==> config.mk <==
export PLATFORM = ihp-sg13g2
export DESIGN_NAME = gerador_sequencia
export DESIGN_NICKNAME = d
export VERILOG_FILES = /design/src/rtl/sequencia_pkg.sv /design/src/rtl/registrador_carga_serial.sv /design/src/rtl/gerador_sequencia.sv
export SDC_FILE = /design/constraint.sdc
export NUM_CORES = 1
export LEC_CHECK = 0
export CORE_UTILIZATION = 66
export DETAILED_ROUTE_END_ITERATION = 16
export DONT_BUFFER_PORTS = 1
export PLACE_DENSITY_LB_ADDON = 0.15
export SLEW_MARGIN = 20
export SYNTH_ARGS = -nofsm -noshare
export SYNTH_HDL_FRONTEND = slang
export SYNTH_HIERARCHICAL = 1
export SYNTH_SLANG_ARGS = --single-unit
==> constraint.sdc <==
create_clock -name clk -period 2.45 [get_ports clk]
set_input_delay 0.3675 -clock clk [delete_from_list [all_inputs] [get_ports clk]]
set_output_delay 0.3675 -clock clk [all_outputs]
set_load 0.02 [all_outputs]
==> src/rtl/sequencia_pkg.sv <==
// Shared definitions for the serial pattern transmitter and its detector partner.
//   estado_t     : transmitter FSM states
//   WIDTH_PADRAO : default word length
//   MSB_FIRST    : bit order on the serial line. The detector shifts bits in at the LSB,
//                  so a word sent MSB-first matches there on its last bit.
package sequencia_pkg;

    typedef enum logic [1:0] {
        IDLE  = 2'd0,
        SHIFT = 2'd1,
        GAP   = 2'd2,
        FIM   = 2'd3
    } estado_t;

    localparam int WIDTH_PADRAO = 8;
    localparam bit MSB_FIRST    = 1'b1;

endpackage

==> src/rtl/registrador_carga_serial.sv <==
// Parallel-load, left-shift register with an MSB tap.
//   clk_i       : clock, rising edge
//   rst_i       : synchronous active-high reset, clears the register
//   carregar_i  : load dado_i (wins over deslocar_i)
//   deslocar_i  : shift left by one, zero fill
//   dado_i      : parallel load data
//   msb_o       : current MSB
module registrador_carga_serial
    import sequencia_pkg::*;
#(
    parameter int WIDTH = WIDTH_PADRAO
) (
    input  logic             clk_i,
    input  logic             rst_i,
    input  logic             carregar_i,
    input  logic             deslocar_i,
    input  logic [WIDTH-1:0] dado_i,
    output logic             msb_o
);

    logic [WIDTH-1:0] reg_q;
    logic [WIDTH-1:0] reg_d;

    always_comb begin
        reg_d = reg_q;
        if (carregar_i) begin
            reg_d = dado_i;
        end else if (deslocar_i) begin
            reg_d = {reg_q[WIDTH-2:0], 1'b0};
        end
    end

    always_ff @(posedge clk_i) begin
        if (rst_i) begin
            reg_q <= '0;
        end else begin
            reg_q <= reg_d;
        end
    end

    assign msb_o = reg_q[WIDTH-1];

endmodule

==> src/rtl/gerador_sequencia.sv <==
// Serial pattern transmitter. Stores a word and, on start, sends it MSB-first on
// bit_out `repeticoes` times, with GAP_CYCLES idle cycles between repetitions.
//   clk, rst (sync, active-high)
//   setar_palavra/palavra : store a new word (IDLE only)
//   start/repeticoes      : begin transmission, repetition count latched at start
//   parar                 : abort transmission, no done pulse
//   bit_out/bit_valid     : serial data and its qualifier
//   busy                  : transmission in progress
//   done                  : one-cycle pulse on normal completion
// All outputs are registered, so they trail the state register by one cycle.
//
// state | meaning
// IDLE  | waiting for start, word may be rewritten
// SHIFT | sending word bits, one per cycle
// GAP   | idle spacing between repetitions
// FIM   | completion, emits the done pulse
module gerador_sequencia
    import sequencia_pkg::*;
#(
    parameter int WIDTH      = WIDTH_PADRAO,
    parameter int REP_W      = 4,
    parameter int GAP_CYCLES = 0
) (
    input  logic             clk,
    input  logic             rst,
    input  logic             setar_palavra,
    input  logic [WIDTH-1:0] palavra,
    input  logic             start,
    input  logic [REP_W-1:0] repeticoes,
    input  logic             parar,
    output logic             bit_out,
    output logic             bit_valid,
    output logic             busy,
    output logic             done
);

    localparam int CNT_W = $clog2(WIDTH);
    localparam int GAP_W = (GAP_CYCLES > 1) ? $clog2(GAP_CYCLES) : 1;
    localparam logic [CNT_W-1:0] ULTIMO_BIT = CNT_W'(WIDTH - 1);
    localparam logic [GAP_W-1:0] GAP_INI    = GAP_W'((GAP_CYCLES > 0) ? GAP_CYCLES - 1 : 0);

    estado_t          estado_q;
    logic [WIDTH-1:0] palavra_q;
    logic [REP_W-1:0] rep_q;
    logic [CNT_W-1:0] bit_cnt_q;
    logic [GAP_W-1:0] gap_cnt_q;
    logic             bit_out_q;
    logic             bit_valid_q;
    logic             busy_q;
    logic             done_q;

    logic             fim_palavra;
    logic             ha_mais;
    logic             sr_carregar;
    logic             sr_deslocar;
    logic [WIDTH-1:0] sr_dado;
    logic             sr_msb;

    assign fim_palavra = (bit_cnt_q == '0);
    // rep_q still holds the word being sent, so more remain only if it exceeds one.
    assign ha_mais     = (rep_q > REP_W'(1));

    always_comb begin
        sr_carregar = 1'b0;
        sr_deslocar = 1'b0;
        // Bypass: a word written together with start goes out directly.
        sr_dado     = (estado_q == IDLE && setar_palavra) ? palavra : palavra_q;
        case (estado_q)
            IDLE: begin
                sr_carregar = start && (repeticoes != '0);
            end
            SHIFT: begin
                if (!parar) begin
                    if (fim_palavra && ha_mais && GAP_CYCLES == 0) begin
                        sr_carregar = 1'b1;
                    end else begin
                        sr_deslocar = 1'b1;
                    end
                end
            end
            GAP: begin
                sr_carregar = !parar && (gap_cnt_q == '0);
            end
            default: ;
        endcase
    end

    registrador_carga_serial #(
        .WIDTH(WIDTH)
    ) u_shreg (
        .clk_i     (clk),
        .rst_i     (rst),
        .carregar_i(sr_carregar),
        .deslocar_i(sr_deslocar),
        .dado_i    (sr_dado),
        .msb_o     (sr_msb)
    );

    always_ff @(posedge clk) begin
        if (rst) begin
            estado_q    <= IDLE;
            palavra_q   <= '0;
            rep_q       <= '0;
            bit_cnt_q   <= '0;
            gap_cnt_q   <= '0;
            bit_out_q   <= 1'b0;
            bit_valid_q <= 1'b0;
            busy_q      <= 1'b0;
            done_q      <= 1'b0;
        end else begin
            bit_out_q   <= 1'b0;
            bit_valid_q <= 1'b0;
            busy_q      <= 1'b0;
            done_q      <= 1'b0;
            case (estado_q)
                IDLE: begin
                    if (setar_palavra) begin
                        palavra_q <= palavra;
                    end
                    if (start) begin
                        rep_q <= repeticoes;
                        if (repeticoes == '0) begin
                            estado_q <= FIM;
                        end else begin
                            bit_cnt_q <= ULTIMO_BIT;
                            estado_q  <= SHIFT;
                        end
                    end
                end
                SHIFT: begin
                    if (parar) begin
                        estado_q <= IDLE;
                    end else begin
                        bit_out_q   <= sr_msb;
                        bit_valid_q <= 1'b1;
                        busy_q      <= 1'b1;
                        if (fim_palavra) begin
                            rep_q <= rep_q - REP_W'(1);
                            if (!ha_mais) begin
                                estado_q <= FIM;
                            end else if (GAP_CYCLES > 0) begin
                                gap_cnt_q <= GAP_INI;
                                estado_q  <= GAP;
                            end else begin
                                bit_cnt_q <= ULTIMO_BIT;
                            end
                        end else begin
                            bit_cnt_q <= bit_cnt_q - CNT_W'(1);
                        end
                    end
                end
                GAP: begin
                    if (parar) begin
                        estado_q <= IDLE;
                    end else begin
                        busy_q <= 1'b1;
                        if (gap_cnt_q == '0) begin
                            bit_cnt_q <= ULTIMO_BIT;
                            estado_q  <= SHIFT;
                        end else begin
                            gap_cnt_q <= gap_cnt_q - GAP_W'(1);
                        end
                    end
                end
                FIM: begin
                    done_q   <= 1'b1;
                    estado_q <= IDLE;
                end
                default: estado_q <= IDLE;
            endcase
        end
    end

    assign bit_out   = bit_out_q;
    assign bit_valid = bit_valid_q;
    assign busy      = busy_q;
    assign done      = done_q;

endmodule

After elaboration in Yosys (flattened, before gate mapping) --
Index checks and enable logic that the tools add are counted. W data, S select, Z words.
Operators by class: $add $sub $neg 3, $lt $le $gt $ge 1, equality and inequality tests 13, multiplexer cells 32, bitwise operators 4, reductions and logical operators 21
Operators with widths (number):
- $mux W8 | 3
- $mux W3 | 7
- $mux W2 | 7
- $mux W4 | 3
- $ne A2 B2 Y1 const B | 6
- $ne A3 B3 Y1 const B | 4
- $pmux W3 S3 | 1
- $mux W1 | 8
- $pmux W2 S4 | 1
- $pmux W4 S2 | 1
- $reduce_and A4 Y1 | 2
- $reduce_and A7 Y1 | 1
- $reduce_or A2 Y1 | 3
- $eq A2 B2 Y1 const B | 2
- $gt A4 B1 Y1 const B | 1
- $logic_and A1 B1 Y1 | 4
- $logic_not A4 Y1 | 1
- $not A1 Y1 | 4
- $reduce_and A2 Y1 | 2
- $reduce_bool A2 Y1 | 2
- $reduce_bool A4 Y1 | 1
- $sub A4 B1 Y4 const B | 1
- $logic_not A3 Y1 | 1
- $pmux W1 S3 | 1
- 7 further kinds | 7
Word-level totals: bits in registers 30, input port bits 17, output and inout port bits 4, logic and storage cells 84

Logic depth before layout (Yosys ltp) --
Gate-level depths: netlist of the first run.
depth in word-level cells 7, depth in mapped cells 9, depth with buffers taken out 7

Hierarchy --
The synthesis of the first run kept the hierarchy.
By module, submodules not included:
- gerador_sequencia | times used 1, cells each 119, area an instance 2032.1 um^2, sequential area each 1028.8 um^2
- registrador_carga_serial | times used 1, cells each 43, area an instance 796.5 um^2, sequential area each 391.9 um^2

Worst setup path after synthesis of the first run --
OpenSTA, ideal clock, no wires.
path kind input -> register, from input port repeticoes[1], to register u_shreg.reg_q[3], setup time 0.121 ns, arrival 1.113 ns, data required time 2.329 ns, setup slack 1.216 ns, stages on the path 8, path buffers 1, cell sequence nor4_1 > nor2_1 > o21ai_1 > o21ai_1 > buf_4 > nand2b_1 > o21ai_1 > nor2_1
On the way: longest elaborated chain between the ends 4, elaborated cells on any way between the ends 5, those cells by class mux: 2; reduce/logical: 3
RTL lines:
- from (decl) | line gerador_sequencia.sv:29 | input logic [REP_W-1:0] repeticoes,
- $reduce_bool A4 Y1 (*) | line gerador_sequencia.sv:70 | sr_carregar = start && (repeticoes != '0);
- $logic_and A1 B1 Y1 (*) | line gerador_sequencia.sv:70
- $pmux W1 S3 (*) | line gerador_sequencia.sv:68 | case (estado_q)
- net sr_carregar | line gerador_sequencia.sv:54 | logic sr_carregar;
- $mux W8 or $reduce_bool A2 Y1 (tied branches)
- to (signal assigned) | line registrador_carga_serial.sv:37 | reg_q <= reg_d;
- to (decl) | line registrador_carga_serial.sv:21 | logic [WIDTH-1:0] reg_q;
The timed path passes the listed nets; every way through them passes the cells marked *. A chain may end at the register's enable or synchronous reset.

Worst setup path after layout of the first run --
from register estado_q[0], to register u_shreg.reg_q[6]
On the way: elaborated cells on any way between the ends 9, those cells by class eq/ne: 2; mux: 4; reduce/logical: 3
RTL lines:
- from (decl) | line gerador_sequencia.sv:42 | estado_t estado_q;
- from (signal assigned) | line gerador_sequencia.sv:101 | estado_q <= IDLE;
- from (signal assigned) | line gerador_sequencia.sv:123 | estado_q <= FIM;
- from (signal assigned) | line gerador_sequencia.sv:126 | estado_q <= SHIFT;
- $eq A2 B1 Y1 | line gerador_sequencia.sv:68
- $mux W1 | line gerador_sequencia.sv:68
- net sr_deslocar | line gerador_sequencia.sv:55 | logic sr_deslocar;
- $reduce_bool A2 Y1 (no line)
The timed path passes the listed nets, and every way through them passes these cells.

==> results.md, run 1 <==
- The run finished with clean final reports.
- The routed wire length per instance is 22.3 um.
- The post-synthesis sequential area ratio is 50.2%.
- Global routing used 6.96% of the available tracks.
- The insertion delay of the later-clocked pin in the worst-skew pair is 240 ps.
- Counting stages on the worst path, the most repeated cell is sg13g2_nor2_1.
- The kind of end point of the critical path is a flip-flop.
- The final wirelength is 4410 um.
- The setup path with the least slack is of type reg2reg.
- The setup TNS is 0 ps.
- The initial DRC count is 60.
- In this run the worst path has a maximum fanout of 8.
- Hold repair after CTS inserted 0 buffers.
- The repair_antennas step left the layout with diodes totalling 0.
- The number of max-slew violations in the final report was 0.
- The worst setup path is launched from a flip-flop.
- The post-synthesis sequential element count is 29.
- The boundary pin count is 21.
- The worst hold slack is 185 ps.
- The via count normalized by instance count is 6.12.
- The clock network accounts for 17.0% of the total power.
- Data on the critical path is required at its endpoint by 2580 ps.
- The post-CTS setup-driven buffer insertion count is 0.
- The end-of-flow core utilization is 77.4%.
- Walking the worst path, the cells encountered are nor2b_2 > nand2_1 > nor2_1 > mux2_1 > o21ai_1 > nor2_1.
- The layout overhead on the synthesized area is 7.18%.
- Row generation in the floorplan step produced 16 rows.
- The portion of total power attributed to sequential cells is 68.3%.
- The worst hold path terminates at u_shreg/reg_q[5].
- The internal power of the cells is 0.845 mW.
- After synthesis the cells add up to 2830 um^2.
- The detailed-placement wirelength estimate is 3440 um.
- The fraction of power consumed by combinational cells is 14.8%.
- The tool flagged a number of max-cap violations equal to 0.
- In this run the deepest clock path goes through 2 buffers.
- The initial core utilization is 72.2%.
- The register-to-register path setup slack is 930 ps.
- The share of the clock period used by the worst path is 62.1%.
- For this run, the post-layout net count is 214.
- The worst path needs 1520 ps of the cycle, external delays included.
- The worst-margin pin slew is 416 ps.
- The number of unique standard cell types used by synthesis is 26.
- The count of vias placed by the detailed router is 1212.
- At the worst endpoint, the arrival time is 1650 ps.
- The leakage component of the power is 69.2 nW.
- The y dimension of the die is 100 um.
- The power spent charging and discharging nets is 0.202 mW.
- The die covers 10100 um^2.
- Setup violations remaining at the end of the flow were counted as 0.
- The number of buffers added by the clock tree synthesis step is 9.
- Summed over all layers, the global routing overflow is 0.
- The number of optimization iterations in the first detailed-route pass is 4.
- The Yosys warning count is 4.
- After layout, the design draws a total of 1.05 mW.
- Power spread over the standard cell area amounts to 345 nW/um^2.
- The net switching share of the total power is 19.3%.
- The final weighted congestion of routability-driven global placement is 0.478.
- In this run the remaining antenna-violating nets after routing total 0.
- CTS saw 29 sinks.
- The worst hold path belongs to the class in2reg.
- The global-route wire length before repair is 7230 um.
- The maximum operating frequency is 657 MHz.
- Post-CTS repair changed the size of 0 cells.
- Port buffering added 0 buffers.
- In this run the tightest slew margin relative to its limit is 83.4%.
- The clock-pin slew reported for the worst setup and hold paths after clock tree synthesis is 50 ps.
- TritonCTS built the clock tree.
- Setup repair after global routing left no endpoint under its margin.
- The reg-to-reg critical path endpoint is u_shreg/reg_q[6].
- The number of remaining DRC errors is 0.
- The initial antenna violation count was 0.
- In the layout the commonest cells are sg13g2_dfrbpq_1 (29), sg13g2_tiehi (29), sg13g2_mux2_1 (16), sg13g2_nor2_1 (16), sg13g2_o21ai_1 (13).
- The worst-case IR drop observed on VDD is 5.15 mV.
- The number of levels in the clock H-tree is 3.
- The flip-flop cell with the highest count after synthesis is sg13g2_dfrbpq_1.
- The maximum number of pins on one net before global-route repair is 29.
- The worst register-to-register path begins at estado_q[0].
- The clock root buffer master is sg13g2_buf_2.
- The die outline width is 100 um.
- The worst hold path startpoint is rst.
- The post-route netlist has 5.05% of its cells at a drive strength greater than 1.
- Along the worst hold path, the cell count comes to 1.
- The number of max-fanout violations in the final report was 0.
- For this floorplan the total number of well-tap instances is 0.
- The slowest library cell on the worst path is sg13g2_nor2_1.
- The placed standard-cell area is 2930 um^2.
- The final setup skew is 9.73 ps.
- The critical path's largest stage delay is 370 ps.
- After routing the design area is 3030 um^2.
- The via count of the first global-routing pass is 1214.
- The cell count after synthesis came out at 162.
- The average instance area after synthesis is 17.5 um^2.
- The number of endpoints with negative hold slack in the final report is 0.
- The worst register-to-register path has a depth of 6.
- The core region is 3920 um^2.
## cells in the mapped netlist (all sizes together), types with 4 or more instances
cell type / number / area share, %
nor2: 16 / 4.1
nand2b: 11 / 3.5
nor3: 11 / 3.5
nor2b: 12 / 4.0
nand2: 7 / 1.8
a221oi: 4 / 2.1
inv: 7 / 1.3
dfrbpq: 29 / 50
buf: 8 / 4.5
nor4: 5 / 1.9
a21o: 5 / 2.2
o21ai: 13 / 4.2
mux2: 16 / 10
a21oi: 8 / 2.6
## logic make-up after synthesis
| kind of cell | count (synthesis) | share of synthesized area (%) |
|---|---|---|
| muxes | 16 | 10.3 |
| DFF | 29 | 50.2 |
| and+or+nand+nor | 68 | 21.2 |
| AOI/OAI and AO/OA | 31 | 11.4 |
| xor gates and xnor gates | 1 | 0.513 |
| buffers and inverters | 15 | 5.84 |
| other | 2 | 0.513 |
## flip-flops by register name (all words and copies together) (netlist names)
name	count
palavra_q	8
u_shreg/reg_q	8
rep_q	4
bit_cnt_q	3
estado_q	2
bit_out	1
bit_valid	1
busy	1
done	1
## per-layer routing
metal | track usage (%) | wire length (um)
Metal2 | 18.8 | 2360
Metal3 | 10.1 | 1770
Metal4 | 0 | 273
Metal5 | 0 | 0
## worst max-delay path by stage
stage,start,to,slack (ps),depth (start not counted)
final,estado_q[0],u_shreg/reg_q[6],930,6
after global placement,estado_q[0],u_shreg/reg_q[4],1070,6
after global routing,estado_q[0],u_shreg/reg_q[6],810,6
after detailed placement,estado_q[0],u_shreg/reg_q[6],970,6
after floorplan,repeticoes[1],u_shreg/reg_q[3],1220,8
after CTS,estado_q[0],u_shreg/reg_q[6],950,6
## layout make-up
class                   instances  area, um^2
flip-flops and latches         29        1420
multi-input cells             116        1230
fillers                       173         887
tie cells                      29         210
clock buffers                   9        81.6
inverters                       7        38.1
repair buffers                  5        36.3
clock inverters                 3        16.3
## power groups by stage
stage | clock [mW] | combinational, mW | sequential [mW]
2_1_floorplan | 0 | 0.142 | 0.716
3_3_place_gp | 0 | 0.144 | 0.722
3_5_place_dp | 0 | 0.151 | 0.724
4_1_cts | 0.184 | 0.152 | 0.715
5_1_grt | 0.199 | 0.172 | 0.718
6_report | 0.178 | 0.154 | 0.715
## worst max-delay path: cells and delay by family, from the launching register on
family             cells  cell delay [ps]
DFF                    1              240
and+or+nand+nor        4              810
AOI/OAI and AO/OA      1              110
muxes                  1              250
## stage by stage
stage / worst slack (ps) / cells
2_1_floorplan: 1220 / 189
3_3_place_gp: 1070 / 186
3_5_place_dp: 973 / 186
4_1_cts: 952 / 198
5_1_grt: 809 / 198
6_report: 929 / 198
No activity file was read; power rests on OpenSTA's default activity.
==> inputs of run 2 (changes only) <==
- CORE_UTILIZATION: 66 -> 61
- clock period: 2.45 -> 1.55 ns (I/O delays scaled with it)
==> results.md, run 2 (synthesis gave the netlist of run 1 again) <==
- The number of nets still failing antenna checks after routing is 0 (unchanged).
- Commonest cells after routing, fill and taps aside: sg13g2_dfrbpq_1 (29), sg13g2_tiehi (29), sg13g2_mux2_1 (16), sg13g2_nor2_1 (16), sg13g2_o21ai_1 (13) (unchanged).
- The library cell appearing most often on the critical path is sg13g2_o21ai_1 (was sg13g2_nor2_1).
- The buffering stage count on the worst path with inverters included is 1 (was 0).
- The die outline width came to 103 um (was 100 um).
- The CTS tree is done (unchanged).
- The number of violations of the max-capacitance limit is 0 (unchanged).
- The maximum ir drop on the vdd rail is 2.67 mV (was 5.15 mV).
- The via count of the first global-routing pass is 1216 (was 1214).
- The maximum operating frequency is 728 MHz (was 657 MHz).
- The quantity of I/O buffers inserted on ports is 0 (unchanged).
- The worst hold path class is in2reg (unchanged).
- The routed wire length per instance was 21.8 um (was 22.3 um).
- Top flop regs: palavra_q (8), u_shreg/reg_q (8), rep_q (4) (unchanged).
- The Metal3 routing resource usage after global routing was 9.58% (was 10.1%).
- The boundary pin count is 21 (unchanged).
- The via count normalized by instance count is 6.02 (was 6.12).
- The layout overhead on the synthesized area is 7.70% (was 7.18%).
- The maximum net fanout on the critical path is 7 (was 8).
- The initial DRC count is 53 (was 60).
- The final wirelength came to 4360 um (was 4410 um).
- The filler cell count in the final layout came to 216 (was 173).
- The setup TNS is 0 ps (unchanged).
- The number of buffers added by the clock tree synthesis step is 9 (unchanged).
- The total global routing overflow is 0 (unchanged).
- The share of post-route cells with drive strength above 1 is 5.00% (was 5.05%).
- The number of optimization iterations in the first detailed-route pass is 4 (unchanged).
- The clock root buffer master is sg13g2_buf_2 (unchanged).
- The global routing usage on Metal4 is 0% (unchanged).
- Critical Path, Cell by Cell: nor3_1 > nor3_1 > o21ai_1 > o21ai_1 > buf_1 > nand2b_1 > o21ai_1 > nor2_1 (was nor2b_2 > nand2_1 > nor2_1 > mux2_1 > o21ai_1 > nor2_1).
- Run status: finished, final reports clean (unchanged).
- The insertion delay of the later-clocked pin in the worst-skew pair is 230 ps (was 240 ps).
- The power per standard cell area is 544 nW/um^2 (was 345 nW/um^2).
- The worst setup path category is reg2reg (unchanged).
- The number of cell rows came to 17 (was 16).
- The family with the most delay on the worst path is simple AND/OR/NAND/NOR gates (unchanged).
- The placed standard-cell area came to 2950 um^2 (was 2930 um^2).
- The placeable core region is 4350 um^2 (was 3920 um^2).
- The end-of-flow core utilization is 70.0% (was 77.4%).
- The detailed-placement wirelength estimate came to 3350 um (was 3440 um).
- The global router's overall resource usage is 6.47% (was 6.96%).
- The tightest slew margin relative to the limit is 83.7% (was 83.4%).
- The final setup skew came to 10.1 ps (was 9.73 ps).
- The initial core utilization is 65.0% (was 72.2%).
- The final cell area excluding filler cells is 3050 um^2 (was 3030 um^2).
- The die outline area is 10600 um^2 (was 10100 um^2).
- The data required time at the worst endpoint was 1650 ps (was 2580 ps).
- The number of nets at the end of the flow is 216 (was 214).
- The sink count of the clock tree came to 29 (unchanged).
- The arrival time of the worst setup path is 1480 ps (was 1650 ps).
- The global-route wire length before repair came to 7310 um (was 7230 um).
- The maximum buffer depth of the clock tree is 2 (unchanged).
- The worst-margin pin slew is 409 ps (was 416 ps).
- The maximum number of pins on one net before global-route repair is 29 (unchanged).
- The tap cell count came to 0 (unchanged).
- The count of hold-fix buffers inserted at cts came to 0 (unchanged).
- The post-CTS setup-driven buffer insertion count is 0 (unchanged).
- The number of remaining DRC errors is 0 (unchanged).
- The category of the worst setup path launch point is a flip-flop (unchanged).
- The number of max-fanout violations in the final report is 0 (unchanged).
- The number of max-slew violations in the final report is 0 (unchanged).
- The global routing's busiest layer was Metal2 (unchanged).
- The count of vias placed by the detailed router is 1203 (was 1212).
- The antenna diode count is 0 (unchanged).
- The final weighted congestion of routability-driven global placement is 0.482 (was 0.478).
- The number of levels in the clock H-tree came to 3 (unchanged).
- The time the worst path needs with I/O delays and setup is 1370 ps (was 1520 ps).
- The critical path's largest stage delay is 280 ps (was 370 ps).
- The clock-pin slew reported for the worst setup and hold paths after clock tree synthesis is 60 ps (was 50 ps).
- The share of the clock period used by the worst path is 88.6% (was 62.1%).
- The count of cells resized by post-cts repair is 0 (unchanged).
- The kind of end point of the critical path is a flip-flop (unchanged).
- The leakage component of the power is 92.0 nW (was 69.2 nW).
- The number of endpoints with negative hold slack in the final report is 0 (unchanged).
- The y dimension of the die is 103 um (was 100 um).
- The setup violation total in the final timing report is 0 (unchanged).
- The Metal2 demand-to-capacity share in global routing is 17.4% (was 18.8%).
- The slowest library cell on the worst path is sg13g2_nor3_1 (was sg13g2_nor2_1).
- RSZ-0062 raised after global routing: false (unchanged).
- The initial antenna violation count is 0 (unchanged).
==> run 2: cell types whose count changed in the layout (fill, tap and decap cells not counted), sizes merged <==
cell | before | now
buf | 14 | 16
==> run 2: final cells by class <==
class,instances,area [um^2],area share [%]
Inverter,7,38.1,1.25
Tie cell,29,210,6.91
Clock inverter,3,16.3,0.536
Sequential cell,29,1420,46.6
Timing Repair Buffer,7,50.8,1.67
Multi-Input combinational cell,116,1230,40.3
Clock buffer,9,81.6,2.68
==> run 2: final timing paths <==
check	start	cells past startpoint	to	slack (ps)
hold reg to reg	u_shreg/reg_q[7]	1	bit_out	280
setup / recovery	rep_q[1]	8	u_shreg/reg_q[2]	180
setup reg to reg	rep_q[1]	8	u_shreg/reg_q[2]	180
hold / removal	rst	1	palavra_q[7]	50
==> run 2: routing by layer <==
layer	wire, um	up-vias	share of wire (%)
Metal1	-	627	-
Metal2	2300	537	53
Metal3	1910	39	44
Metal4	154	0	3.5
Metal5	0	-	0
==> run 2: power breakdown <==
| part | switching [mW] | internal (mW) |
|---|---|---|
| Clock | 0.165 | 0.119 |
| Sequential | 0.0301 | 1.10 |
| Combinational | 0.127 | 0.117 |
==> run 2: metrics by stage <==
step,hold slack [ps],power [mW],cells,worst slack [ps]
global route,16.6,1.74,200,36.8
global placement,268,1.37,188,275
floorplan,254,1.36,189,338
CTS,46.6,1.67,200,203
detailed placement,267,1.38,188,212
finish,47.0,1.66,200,177
==> inputs of run 3 (changes only) <==
==> constraint.sdc (replaced) <==
create_clock -name clk -period 1.55 [get_ports clk]
set_input_delay 0.0775 -clock clk [delete_from_list [all_inputs] [get_ports clk]]
set_output_delay 0.0775 -clock clk [all_outputs]
set_load 0.02 [all_outputs]
==> results.md, run 3 (synthesis gave the netlist of run 1 again) <==
- The worst hold slack is 22.9 ps (was 47.0 ps).
- The category of the worst setup path launch point is a flip-flop (unchanged).
- The tightest slew margin relative to the limit is 84.7% (was 83.7%).
- The number of remaining DRC errors was 0 (unchanged).
- The non-filler instance count after layout is 205 (was 200).
- The final wirelength came to 4550 um (was 4360 um).
- The count of placed standard cells including taps is 187 (was 188).
- The antenna diode count is 0 (unchanged).
- The via count of the first global-routing pass was 1182 (was 1216).
- The leakage component of the power is 89.7 nW (was 92.0 nW).
- The clock network power share is 17.0% (was 17.1%).
- The worst hold path class is in2reg (unchanged).
- The worst setup path category is reg2reg (unchanged).
- The global-route wire length before repair was 7180 um (was 7310 um).
- The uppermost layer routed is Metal4 (unchanged).
- The initial core utilization was 65.0% (unchanged).
- The number of optimization iterations in the first detailed-route pass was 4 (unchanged).
- The routed wire length per instance is 22.2 um (was 21.8 um).
- The number of cell rows came to 17 (unchanged).
- The y dimension of the die came to 103 um (unchanged).
- The number of max-slew violations in the final report is 0 (unchanged).
- The total global routing overflow is 0 (unchanged).
- The number of buffers added by the clock tree synthesis step was 9 (unchanged).
- The number of nets still failing antenna checks after routing is 0 (unchanged).
- The maximum net fanout on the critical path is 8 (was 7).
- The maximum number of pins on one net before global-route repair was 29 (unchanged).
- The number of violations of the max-capacitance limit was 0 (unchanged).
- The share of post-route cells with drive strength above 1 is 5.37% (was 5.00%).
- The wire length on Metal3 came to 1900 um (was 1910 um).
- The die outline width was 103 um (unchanged).
- The maximum operating frequency is 748 MHz (was 728 MHz).
- The Metal4 wirelength from detailed routing is 262 um (was 154 um).
- The clock-pin slew reported for the worst setup and hold paths after clock tree synthesis is 60 ps (about the same).
- The quantity of I/O buffers inserted on ports is 0 (unchanged).
- The share of the clock period used by the worst path is 86.3% (was 88.6%).
- The die outline area is 10600 um^2 (unchanged).
- The net switching share of the total power was 19.9% (was 19.4%).
- The detailed-placement wirelength estimate is 3340 um (was 3350 um).
- The fraction of power consumed by combinational cells is 15.3% (was 14.7%).
- RSZ-0062 raised after global routing: false (unchanged).
- The detailed-routing wirelength on Metal2 is 2390 um (was 2300 um).
- The sink count of the clock tree is 29 (unchanged).
- The number of max-fanout violations in the final report was 0 (unchanged).
- The CTS tree was done (unchanged).
- The power per standard cell area is 538 nW/um^2 (was 544 nW/um^2).
- The post-CTS setup-driven buffer insertion count is 0 (unchanged).
- The via count normalized by instance count is 5.84 (was 6.02).
- The final setup skew is 10.3 ps (was 10.1 ps).
- The internal power of the cells is 1.34 mW (about the same).
- The number of levels in the clock H-tree came to 3 (unchanged).
- The clock root buffer master was sg13g2_buf_2 (unchanged).
- Run status: finished, final reports clean (unchanged).
- The boundary pin count is 21 (unchanged).
- The layout overhead on the synthesized area is 9.88% (was 7.70%).
- The worst-margin pin slew was 385 ps (was 409 ps).
- Commonest cells after routing, fill and taps aside: sg13g2_dfrbpq_1 (29), sg13g2_tiehi (29), sg13g2_mux2_1 (16), sg13g2_nor2_1 (16), sg13g2_o21ai_1 (13) (unchanged).
- Top flop regs: palavra_q (8), u_shreg/reg_q (8), rep_q (4) (unchanged).
- The maximum ir drop on the vdd rail was 5.32 mV (was 2.67 mV).
- The number of nets at the end of the flow is 221 (was 216).
- The total power was 1.67 mW (was 1.66 mW).
- The power spent charging and discharging nets is 0.333 mW (was 0.322 mW).
- The data required time at the worst endpoint is 1650 ps (about the same).
- The initial antenna violation count was 0 (unchanged).
- The number of endpoints with negative hold slack in the final report is 0 (unchanged).
- The arrival time of the worst setup path was 1440 ps (was 1480 ps).
- The global router's overall resource usage came to 6.25% (was 6.47%).
- The time the worst path needs with I/O delays and setup is 1340 ps (was 1370 ps).
- The kind of end point of the critical path is a flip-flop (unchanged).
- The tap cell count is 0 (unchanged).
- The setup violation total in the final timing report came to 0 (unchanged).
- The insertion delay of the later-clocked pin in the worst-skew pair is 220 ps (was 230 ps).
- The worst setup slack before clock tree synthesis is 243 ps (was 212 ps).
- The final weighted congestion of routability-driven global placement was 0.486 (was 0.482).
- The setup TNS is 0 ps (unchanged).
- The count of vias placed by the detailed router is 1197 (was 1203).
- The setup slack of the critical path after layout came to 212 ps (was 177 ps).
- The maximum buffer depth of the clock tree is 2 (unchanged).
- The portion of total power attributed to sequential cells is 67.7% (was 68.1%).
- The placeable core region is 4350 um^2 (unchanged).
- The register-to-register path setup slack is 210 ps (was 180 ps).
- The initial DRC count came to 93 (was 53).
[run 3: changes by cell type in the layout (fill, tap and decap cells not counted)]
cell	delta
sg13g2_dlygate4sd3_1	+2
sg13g2_nor3_1	-1
sg13g2_nor3_2	+1
sg13g2_buf_1	+3
[run 3: path summary, 6_finish.rpt]
path / to / depth (start not counted) / startpoint
max: u_shreg/reg_q[2] / 7 / estado_q[0]
min: rep_q[0] / 2 / repeticoes[0]
max reg2reg: u_shreg/reg_q[2] / 7 / estado_q[0]
min reg2reg: bit_out / 1 / u_shreg/reg_q[7]
[run 3: timing repair]
action,CTS,global route
gates resized for setup,0,1
endpoints found under the hold margin,29,0
hold buffers,2,0
endpoints found under the setup margin,0,1
[run 3: power groups by stage]
stage / Clock [mW] / Sequential [mW] / Combinational (mW)
floorplan: 0 / 1.13 / 0.224
global placement: 0 / 1.14 / 0.231
detailed placement: 0 / 1.14 / 0.238
CTS: 0.294 / 1.13 / 0.248
global route: 0.327 / 1.14 / 0.285
finish: 0.284 / 1.13 / 0.256
[run 3: worst max-delay path, stage by stage (launching register included)]
cell and delay, ps:
sg13g2_dfrbpq_1 220, sg13g2_nor2b_2 190, sg13g2_nand2_1 170, sg13g2_nor2_1 80, sg13g2_buf_1 210, sg13g2_mux2_1 210, sg13g2_o21ai_1 90, sg13g2_nor2_1 40
[run 3: area by class of cell]
type	instances	area, um^2
clock buffer	9	81.6
clock inverter	3	16.3
fill	210	1240
tie	29	210
timing repair buffer	12	105
multi-input combinational	116	1240
sequential	29	1420
inverter	7	38.1
[run 3: stage by stage]
stage / cell area, um^2 / util [%]
finish: 3110 / 71.5
global route: 3110 / 71.5
CTS: 3070 / 70.6
floorplan: 3020 / -
global placement: 2940 / 67.6
detailed placement: 2940 / 67.6
[run 3: routing by layer]
layer,global-route usage [%],vias up
Metal2,16.6,516
Metal4,0.184,0
Metal5,0,-
Metal1,-,637
Metal3,9.20,44
